File: src/rtl/approx_div_pkg.sv
// Shared types and sizing helpers for the sequential restoring divider.
package approx_div_pkg;

  typedef enum logic [1:0] {
    IDLE = 2'd0,
    RUN  = 2'd1,
    DONE = 2'd2
  } state_t;

  localparam int unsigned W_DEF     = 8;
  localparam int unsigned CNT_W_DEF = $clog2(W_DEF + 1);

  // Counter width able to hold the value w itself.
  function automatic int unsigned cnt_width(input int unsigned w);
    return $clog2(w + 1);
  endfunction

endpackage

File: src/rtl/approx_seq_divider_div_step.sv
// One restoring-division stage: shift in the next dividend bit, subtract if it fits.
module div_step #(
  parameter int unsigned W = 8
) (
  input  logic [W-1:0] rem,
  input  logic         next_bit,
  input  logic [W-1:0] divisor,
  output logic [W-1:0] new_rem,
  output logic         q_bit
);

  logic [W:0] t;

  // rem < divisor on entry, so t - divisor always fits back into W bits.
  always_comb begin
    t       = {rem, next_bit};
    q_bit   = (t >= {1'b0, divisor});
    new_rem = q_bit ? W'(t - {1'b0, divisor}) : t[W-1:0];
  end

endmodule

File: src/rtl/approx_seq_divider.sv
// Iterative 2W/W restoring divider, one quotient bit per clock, valid/ready on both sides.
// Define APPROX_DIV_EN to skip the low APPROX_BITS quotient bits (truncated quotient, remainder 0).
module approx_seq_divider
  import approx_div_pkg::*;
#(
  parameter int unsigned W           = W_DEF,
  parameter int unsigned APPROX_BITS = 3
) (
  input  logic           clk,
  input  logic           rst_n,
  input  logic           in_valid,
  output logic           in_ready,
  input  logic [2*W-1:0] dividend,
  input  logic [W-1:0]   divisor,
  output logic           out_valid,
  input  logic           out_ready,
  output logic [W-1:0]   quotient,
  output logic [W-1:0]   remainder,
  output logic           div_zero,
  output logic           overflow
);

  localparam int unsigned CNT_W = cnt_width(W);
`ifdef APPROX_DIV_EN
  localparam int unsigned ITERS = W - APPROX_BITS;
`else
  localparam int unsigned ITERS = W;
`endif

  if (APPROX_BITS >= W) begin : g_bad_cfg
    $error("APPROX_BITS must be in 0..W-1");
  end

  state_t           state;
  logic [W-1:0]     rem_q;
  logic [W-1:0]     shift_q;
  logic [W-1:0]     div_q;
  logic [CNT_W-1:0] cnt;

  logic [W-1:0]     step_rem;
  logic             step_q;
  logic [W-1:0]     shift_nxt;

  div_step #(.W(W)) u_step (
    .rem      (rem_q),
    .next_bit (shift_q[W-1]),
    .divisor  (div_q),
    .new_rem  (step_rem),
    .q_bit    (step_q)
  );

  // Dividend low bits leave at the MSB while quotient bits enter at the LSB.
  assign shift_nxt = W'({shift_q, step_q});

  always_ff @(posedge clk) begin
    if (!rst_n) begin
      state     <= IDLE;
      in_ready  <= 1'b1;
      out_valid <= 1'b0;
      quotient  <= '0;
      remainder <= '0;
      div_zero  <= 1'b0;
      overflow  <= 1'b0;
      cnt       <= '0;
      rem_q     <= '0;
      shift_q   <= '0;
      div_q     <= '0;
    end else begin
      case (state)
        IDLE: begin
          if (in_valid) begin
            div_q    <= divisor;
            in_ready <= 1'b0;
            if (divisor == '0) begin
              state     <= DONE;
              out_valid <= 1'b1;
              div_zero  <= 1'b1;
              quotient  <= '1;
              remainder <= dividend[W-1:0];
            end else if (dividend[2*W-1:W] >= divisor) begin
              state     <= DONE;
              out_valid <= 1'b1;
              overflow  <= 1'b1;
              quotient  <= '1;
              remainder <= dividend[W-1:0];
            end else begin
              state   <= RUN;
              rem_q   <= dividend[2*W-1:W];
              shift_q <= dividend[W-1:0];
              cnt     <= CNT_W'(ITERS);
            end
          end
        end

        RUN: begin
          rem_q   <= step_rem;
          shift_q <= shift_nxt;
          cnt     <= cnt - CNT_W'(1);
          if (cnt == CNT_W'(1)) begin
            state     <= DONE;
            out_valid <= 1'b1;
`ifdef APPROX_DIV_EN
            quotient  <= W'(shift_nxt << APPROX_BITS);
            remainder <= '0;
`else
            quotient  <= shift_nxt;
            remainder <= step_rem;
`endif
          end
        end

        DONE: begin
          if (out_ready) begin
            state     <= IDLE;
            in_ready  <= 1'b1;
            out_valid <= 1'b0;
            quotient  <= '0;
            remainder <= '0;
            div_zero  <= 1'b0;
            overflow  <= 1'b0;
          end
        end

        default: begin
          state    <= IDLE;
          in_ready <= 1'b1;
        end
      endcase
    end
  end

endmodule

File: config.mk
export PLATFORM = ihp-sg13g2
export DESIGN_NAME = approx_seq_divider
export DESIGN_NICKNAME = d
export VERILOG_FILES = /design/src/rtl/approx_div_pkg.sv /design/src/rtl/approx_seq_divider_div_step.sv /design/src/rtl/approx_seq_divider.sv
export SDC_FILE = /design/constraint.sdc
export NUM_CORES = 1
export LEC_CHECK = 0
export BUFFER_PORTS_ARGS = -buffer_cell sg13g2_buf_1
export CAP_MARGIN = 0
export CELL_PAD_IN_SITES_DETAIL_PLACEMENT = 1
export CELL_PAD_IN_SITES_GLOBAL_PLACEMENT = 1
export CORE_MARGIN = 24
export CORE_UTILIZATION = 42
export CTS_BUF_LIST = sg13g2_buf_8
export CTS_CLUSTER_SIZE = 5
export DETAILED_ROUTE_END_ITERATION = 12
export MAX_ROUTING_LAYER = Metal4
export PLACE_DENSITY_LB_ADDON = 0.1
export SYNTH_ARGS = -nofsm -noshare
export SYNTH_HDL_FRONTEND = slang
export SYNTH_SLANG_ARGS = --single-unit
File: constraint.sdc
create_clock -name clk -period 1.9 [get_ports clk]
set_input_delay 0.095 -clock clk [delete_from_list [all_inputs] [get_ports clk]]
set_output_delay 0.095 -clock clk [all_outputs]
set_load 0.03 [all_outputs]
==> impl_metrics.yaml, run 1 <==
worst_setup_path:
  slowest_stage: "nor4_1"
  reg2reg_depth: 9
  cp.required_ps: 1940
  critPathMaxStageDelay_ps: 290
  crit_path_frequent_cell: "nor4_1"
  crit_chain: "nor2b_1 -> a21oi_1 -> a22oi_1 -> o21ai_1 -> and4_1 -> buf_1 -> nor4_1 -> nor3_1 -> nor4_1"
  cp_max_fo: 8
  cp-start-kind: "register"
  timing.rr.end: "remainder[2]"
  path_buf_inv: 1
  critical_path_class: "register to register"
  cp.depth: 9
  crit_arrival_ps: 1890
  reg2reg_from: "rem_q[0]"
  cp-end-kind: "register"
  critPathTopFamily: "simple AND/OR/NAND/NOR gates"
  r2r_setup_slack_ps: 40
timing:
  drv_fanout: 0
  finalClockSkew_ps: 4.00
  fin_crit_ps: 1860
  slew-limit-headroom: 0.853
  worst_pin_slew_ps: 368
  maxSlewViolCount: 0
  timing.fmax_mhz: 539
  finalSetupViolCount: 0
  rsz0062_at_grt: "yes"
  hold_viol: 0
  setup_ws_ps: 43.7
  fin_crit_sh: 0.977
routing:
  drtIter0Drc: 195
  vias: 3806
  routed_wl_um: 17000
  dr.pass1.iters: 4
  routedWlPerCell_um: 27.7
  drc_errors: 0
  vias_per_cell: 6.19
  antenna_left: 0
layout:
  final_cell_mix: "buf_1 (94), a21oi_1 (53), dfrbpq_1 (50), tiehi (50), nor2_1 (48)"
  n_antenna_cell: 0
  layout_commonest_cell: "buf_1"
  nNetsFinal: 639
  drive_gt1_frac: 0.0374
  n_fill_cell: 1158
  syn_to_final_growth_pct: 13.9
placed_design:
  pre_cts_ws_ps: 58.6
  numPortBuffers: 47
  place_congestion: 0.618
  hpwl_um: 13900
worst_hold_path:
  hp-start: "divisor[0]"
  min_path_type: "input pin to register"
  holdPathStages: 3
  hold_end: "div_q[0]"
floorplan:
  start_util: 0.441
  die_area_um2: 30500
  num_rows: 32
  die_y_um: 175
  ios: 48
  well_tap_count: 0
  coreArea_um2: 15300
  die_w_um: 175
logic_synthesis:
  synth_area_per_cell_um2: 13.6
  yosysTopAreaCellShare: 0.363
  synth_area_um2: 6740
  synth_cells: 494
  yosys.cell_types.count: 37
  ys_seq_elements: 50
  synth_top_area_cell: "dfrbpq_1"
  synth_area_leaders: "dfrbpq_1 (36%), a21oi_1 (7.1%), o21ai_1 (5.8%)"
  synth_seq_area_share: 0.363
  yosys_warnings: 1
global_routing:
  grt_max_degree: 9
  antenna_found_initial: 0
  grt_pass1_vias: 4039
  grt_use_total: 0.105
  grt_pass1_wl_um: 27100
  grt_overflow: 0
status:
  outcome: "finished clean"
cts:
  clock-sinks: 50
  cts_buffers: 9
  h-tree-depth: 3
  clkTransAtPathRegs_ps: 30
  clk_latency_ps: 180
  cts_max_path_buffers: 2
  tritoncts: "built"
  cts_root_buffer: "buf_8"
power_and_ir_drop:
  power.density_nw_per_um2: 446
  ir_worst_vdd_mv: 7.01
  p_leak_nw: 436
  total_power_w: 0.00342
flow_run:
  cap_viol_max_count: 0
[registers in the layout, summed over array words and instances (netlist names)]
name / cells
out_valid: 1
quotient: 8
cnt: 4
shift_q: 8
remainder: 8
div_q: 8
in_ready: 1
rem_q: 8
state: 2
overflow: 1
div_zero: 1
[metal layers]
metal / vias to the layer above / part of all wire / wire, µm / GRT usage
Metal1: 1977 / - / - / -
Metal2: 1760 / 0.54 / 9250 / 0.194
Metal3: 69 / 0.43 / 7380 / 0.116
Metal4: 0 / 0.022 / 379 / 0.000435
Metal5: - / 0 / 0 / -
[worst min-delay path: stages]
cell	delay, ps
buf_1	80
nand3_1	50
a21oi_1	50
[stage by stage]
step	instances	hold slack, ps	TNS [ps]	area (µm²)	utilization
after floorplan	543	204	0	7100	-
after global placement	599	273	0	7420	0.486
after detailed placement	599	280	0	7420	0.486
after CTS	614	124	0	7660	0.502
after global routing	615	133	-109	7680	0.503
final	615	132	0	7680	0.503
[kinds of logic after synthesis]
group           share of synthesized area
other cells                       0.00108
compound gates                      0.177
mux                                0.0485
buf+inv                            0.0781
xor+xnor                           0.0129
flops                               0.363
simple gates                        0.319
[layout make-up]
cell class | instances | area [µm²] | area share
Clock inverter | 6 | 32.7 | 0.00425
Multi-Input combinational cell | 380 | 3760 | 0.490
Inverter | 23 | 132 | 0.0172
Sequential cell | 50 | 2450 | 0.319
Timing Repair Buffer | 97 | 724 | 0.0943
Clock buffer | 9 | 212 | 0.0276
Tie cell | 50 | 363 | 0.0473
[repair_timing]
action                     CTS  global route
setup buffers                0             1
hold buffers                 0             0
gates resized for setup      0             1
setup endpoints to repair    0             6
[how the worst max path moves through the flow]
stage	start	end	slack, ps
after global placement	dividend[11]	shift_q[1]	160
after global routing	rem_q[0]	remainder[4]	-40
after CTS	rem_q[0]	remainder[2]	90
final	rem_q[0]	remainder[2]	40
after detailed placement	dividend[11]	shift_q[2]	60
after floorplan	rem_q[1]	remainder[7]	460
[synth_stat cells (all sizes together)]
cell	number
a22oi	6
and4	2
or3	3
dfrbpq	50
buf	40
nand2b	17
nand3	30
mux2	18
and3	2
inv	23
nor2	49
nand4	13
a221oi	9
nor4	21
and2	7
a21oi	54
or2	7
or4	7
tiehi	1
o21ai	43
nor2b	10
xnor2	5
nor3	25
nand2	42
xor2	1
a21o	9
[report_power, final]
part | internal (W) | total (W) | switching (W)
clock network | 0.000359 | 0.000656 | 0.000297
logic | 0.000373 | 0.00104 | 0.000668
registers | 0.00163 | 0.00173 | 0.0000950
Note: power is estimated with default switching activity, not from simulation.
==> run 2, diff against run 1 <==
--- a/config.mk
+++ b/config.mk
@@ -8,9 +8,9 @@
 export BUFFER_PORTS_ARGS = -buffer_cell sg13g2_buf_1
 export CAP_MARGIN = 0
 export CELL_PAD_IN_SITES_DETAIL_PLACEMENT = 1
-export CELL_PAD_IN_SITES_GLOBAL_PLACEMENT = 1
+export CELL_PAD_IN_SITES_GLOBAL_PLACEMENT = 2
 export CORE_MARGIN = 24
-export CORE_UTILIZATION = 42
+export CORE_UTILIZATION = 35
 export CTS_BUF_LIST = sg13g2_buf_8
 export CTS_CLUSTER_SIZE = 5
 export DETAILED_ROUTE_END_ITERATION = 12
==> constraint.sdc (replaced) <==
create_clock -name clk -period 1.7 [get_ports clk]
set_input_delay 0.085 -clock clk [delete_from_list [all_inputs] [get_ports clk]]
set_output_delay 0.085 -clock clk [all_outputs]
set_load 0.03 [all_outputs]
==> run 2 against run 1 <==
First-iteration DRC count increased by 6.2%. Non-clock buffer count up 20. Register-to-register slack improved by 40 ps. Largest power group unchanged. Routed wire length is 1.4% higher. Die area rose by 14%. Worst hold slack lost 13 ps. Critical path depth is the same. Clock-buffer cell count is the same. Highest routed layer unchanged.
==> impl_metrics.yaml, run 2 (synthesized netlist as in run 1, its figures left out) <==
global_routing:
  busiest_layer: "Metal2"
  grt_max_degree: 9
  grt_use_total: 0.0948
  grt_overflow: 0
  grt_use_metal3: 0.113
  grt_pass1_vias: 4136
  grt_util_metal4: 0
  antenna_found_initial: 0
  grt_pass1_wl_um: 27100
  grtUsagemetal2: 0.166
floorplan:
  die_y_um: 187
  num_rows: 36
  die_area_um2: 34900
  start_util: 0.357
  ios: 48
  well_tap_count: 0
  die_w_um: 187
  coreArea_um2: 18900
worst_hold_path:
  holdPathStages: 3
  hp-start: "divisor[0]"
  min_path_type: "input pin to register"
routing:
  vias: 3768
  routed_wl_um: 17200
  drtIter0Drc: 207
  routedWlPerCell_um: 27.2
  drc_errors: 0
  antenna_left: 0
  dr.pass1.iters: 4
  vias_per_cell: 5.93
worst_setup_path:
  critical_path_class: "register to register"
  cp_max_fo: 6
  critPathTopFamily: "simple AND/OR/NAND/NOR gates"
  reg2reg_from: "shift_q[7]"
  cp-start-kind: "register"
  crit_path_frequent_cell: "nor4_2"
  path_buf_inv: 1
  crit_start: "shift_q[7]"
  cp.required_ps: 1740
  reg2reg_depth: 9
  slowest_stage: "a221oi_1"
  cp-end-kind: "register"
  cp.depth: 9
  crit_chain: "nand2b_2 -> a21o_1 -> a221oi_1 -> nor3_2 -> nor4_2 -> buf_2 -> or3_1 -> a21oi_1 -> nor4_2"
  crit_arrival_ps: 1660
  critPathMaxStageDelay_ps: 230
placed_design:
  hpwl_um: 14200
  numPortBuffers: 47
  place_congestion: 0.609
  placed_cells: 615
layout:
  finalNonFillerCells: 635
  layout_commonest_cell: "buf_1"
  final_cell_mix: "buf_1 (105), a21oi_1 (50), tiehi (50)"
  final_util: 0.423
  syn_to_final_growth_pct: 18.4
  drive_gt1_frac: 0.0803
  nNetsFinal: 659
  n_antenna_cell: 0
cts:
  tritoncts: "built"
  cts_hold_buffers: 0
  clkTransAtPathRegs_ps: 30
  cts_buffers: 9
  clock-sinks: 50
  h-tree-depth: 3
  cts_max_path_buffers: 2
  clk_latency_ps: 180
  cts_root_buffer: "buf_8"
timing:
  finalClockSkew_ps: 2.61
  timing.hold.ws_ps: 118
  finalSetupViolCount: 0
  worst_pin_slew_ps: 316
  hold_viol: 0
  slew-limit-headroom: 0.874
  drv_fanout: 0
  tns_ps: 0
  fin_crit_ps: 1610
  maxSlewViolCount: 0
  rsz0062_at_grt: "yes"
  timing.fmax_mhz: 620
  fin_crit_sh: 0.949
power_and_ir_drop:
  power.density_nw_per_um2: 494
  ir_worst_vdd_mv: 4.85
  p_leak_nw: 646
status:
  outcome: "finished clean"
flow_run:
  cap_viol_max_count: 0
[run 2: per-stage QoR]
| stage | setup WS [ps] | instance area (µm²) | power, W |
|---|---|---|---|
| after detailed placement | -78.6 | 7570 | 0.00315 |
| after global routing | -20.0 | 7980 | 0.00417 |
| final | 86.2 | 7980 | 0.00394 |
| after floorplan | 256 | 7100 | 0.00278 |
| after global placement | -26.3 | 7570 | 0.00313 |
| after CTS | 1.05 | 7840 | 0.00392 |
[run 2: repair_timing]
item | 4_1_cts | 5_1_grt
pin swaps | 2 | 14
hold endpoints to repair | 0 | 0
gates resized for setup | 2 | 24
setup buffers | 1 | 4
endpoints found under the setup margin | 10 | 18
[run 2: layout make-up]
class,instances,area (µm²)
tie cells,50,363
inverters,23,132
fillers,1432,10900
repair buffers,117,934
clock inverters,6,32.7
clock buffers,9,212
multi-input cells,380,3840
flip-flops and latches,50,2460
[run 2: power by group]
part	total, W	switching, W	internal, W
sequential	0.00194	0.000109	0.00183
combinational	0.00126	0.000759	0.000496
clock	0.000749	0.000347	0.000401
total	0.00394	0.00122	0.00273
[run 2: per-layer routing]
| layer | routed length, µm | up-vias |
|---|---|---|
| Metal3 | 7890 | 49 |
| Metal2 | 9070 | 1705 |
| Metal4 | 275 | 0 |
| Metal1 | - | 2014 |
| Metal5 | 0 | - |
[run 2: path summary, 6_finish.rpt]
check | slack [ps] | endpoint
worst max-delay path | 90 | remainder[5]
worst min register to register | 280 | overflow
worst min-delay path | 120 | div_q[0]
worst max register to register | 90 | remainder[5]
[run 2: worst min-delay path: stages]
cell and delay, ps:
buf_1 80, nand3_1 50, a21oi_1 50
==> run 3, diff against run 2 <==
--- a/config.mk
+++ b/config.mk
@@ -16,6 +16,7 @@
 export DETAILED_ROUTE_END_ITERATION = 12
 export MAX_ROUTING_LAYER = Metal4
 export PLACE_DENSITY_LB_ADDON = 0.1
+export SETUP_SLACK_MARGIN = 0.4
 export SYNTH_ARGS = -nofsm -noshare
 export SYNTH_HDL_FRONTEND = slang
 export SYNTH_SLANG_ARGS = --single-unit
==> run 3 against run 2 <==
Global-route usage grew 0.53 points. Flip-flop and latch count is the same. Clock-buffer cell count is the same. Critical endpoint unchanged. Largest power group unchanged. Highest routed layer unchanged.
==> impl_metrics.yaml, run 3 (synthesized netlist as in run 1, its figures left out) <==
routing:
  drtIter0Drc: 250
  wl_metal4_um: 330
  wl_metal2_um: 9980
  wl_metal3_um: 8160
  dr.pass1.iters: 4
  route.top_layer_used: "Metal4"
  routed_wl_um: 18500
  drc_errors: 0
  routedWlPerCell_um: 27.5
  antenna_left: 0
  vias: 3984
  vias_per_cell: 5.94
timing:
  timing.fmax_mhz: 600
  worst_pin_slew_ps: 359
  setup_ws_ps: 32.5
  finalSetupViolCount: 0
  drv_fanout: 0
  tns_ps: 0
  fin_crit_ps: 1670
  finalClockSkew_ps: 3.40
  rsz0062_at_grt: "yes"
  hold_viol: 0
  fin_crit_sh: 0.981
  slew-limit-headroom: 0.857
  maxSlewViolCount: 0
cts:
  cts_max_path_buffers: 2
  h-tree-depth: 3
  clkTransAtPathRegs_ps: 30
  clock-sinks: 50
  cts_buffers: 9
  cts_hold_buffers: 0
  cts_root_buffer: "buf_8"
  clk_latency_ps: 180
  tritoncts: "built"
flow_run:
  cap_viol_max_count: 0
layout:
  final_util: 0.463
  seq_area_um2: 2470
  syn_to_final_growth_pct: 29.5
  drive_gt1_frac: 0.186
  n_fill_cell: 1394
  layout_commonest_cell: "buf_1"
  finalNonFillerCells: 671
  nNetsFinal: 695
  n_antenna_cell: 0
  final_cell_mix: "buf_1 (114), tiehi (50), a21oi_1 (44)"
  multi_input_area_um2: 4100
worst_setup_path:
  cp-start-kind: "register"
  cp-end-kind: "register"
  crit_path_frequent_cell: "buf_1"
  critical_path_class: "register to register"
  crit_arrival_ps: 1730
  slowest_stage: "a221oi_1"
  r2r_setup_slack_ps: 30
  cp.required_ps: 1770
  critPathMaxStageDelay_ps: 220
  cp_max_fo: 4
  crit_chain: "buf_1 -> nor2b_2 -> a21o_1 -> a221oi_1 -> buf_1 -> buf_1 -> buf_1 -> buf_2 -> nor2_2 -> a22oi_1 -> buf_1 -> nand3_1 -> a21oi_2 -> nor4_2"
global_routing:
  antenna_found_initial: 0
  grt_max_degree: 9
  grt_use_total: 0.100
  grt_overflow: 0
  grt_pass1_vias: 4237
  grt_pass1_wl_um: 28700
floorplan:
  well_tap_count: 0
  coreArea_um2: 18900
  die_y_um: 187
  num_rows: 36
  die_area_um2: 34900
  ios: 48
  die_w_um: 187
  start_util: 0.357
placed_design:
  hpwl_um: 14200
  placed_cells: 609
  place_congestion: 0.626
  pre_cts_ws_ps: -118
  numPortBuffers: 47
status:
  outcome: "finished clean"
worst_hold_path:
  min_path_type: "input pin to register"
power_and_ir_drop:
  power.density_nw_per_um2: 477
  p_leak_nw: 611
  ir_worst_vdd_mv: 5.97
## run 3: routing by layer
| layer | GRT usage | vias up |
|---|---|---|
| Metal1 | - | 2087 |
| Metal5 | - | - |
| Metal3 | 0.115 | 64 |
| Metal2 | 0.180 | 1833 |
| Metal4 | 0.00105 | 0 |
## run 3: where the power goes
group / switching (W) / total [W] / internal (W)
registers: 0.000108 / 0.00194 / 0.00183
logic: 0.000867 / 0.00149 / 0.000622
clock network: 0.000334 / 0.000735 / 0.000401
## run 3: path summary, 6_finish.rpt
path / from / to / cells past startpoint
worst max register to register: div_q[1] / remainder[5] / 14
worst max-delay path: div_q[1] / remainder[5] / 14
worst min register to register: overflow / overflow / 2
worst min-delay path: divisor[1] / div_q[1] / 3
## run 3: worst max-delay path, delay by kind of cell (launching register included)
family                 cells  cell delay [ps]
buffers and inverters      6              570
AO/OA/AOI/OAI              4              570
flip-flops                 1              210
AND/OR/NAND/NOR            4              200
## run 3: cell type report
cell class                      count  area share
Clock inverter                      6     0.00374
Clock buffer                        9      0.0243
Timing Repair Buffer              153       0.163
Sequential cell                    50       0.283
Multi-Input combinational cell    380       0.469
Tie cell                           50      0.0416
Inverter                           23      0.0154
## run 3: per-stage QoR
| step | power, W | cell area, µm² | hold slack, ps |
|---|---|---|---|
| after detailed placement | 0.00314 | 7510 | 276 |
| after global placement | 0.00311 | 7510 | 274 |
| after CTS | 0.00404 | 8290 | 96.9 |
| final | 0.00416 | 8730 | 94.8 |
| after global routing | 0.00439 | 8730 | 88.6 |
| after floorplan | 0.00278 | 7120 | 194 |
## run 3: what timing repair did
item                       CTS  global route
pin swaps                   47            42
gates resized for setup     58            51
setup endpoints to repair   36            38
cloned                       0             0
setup buffers               28            19
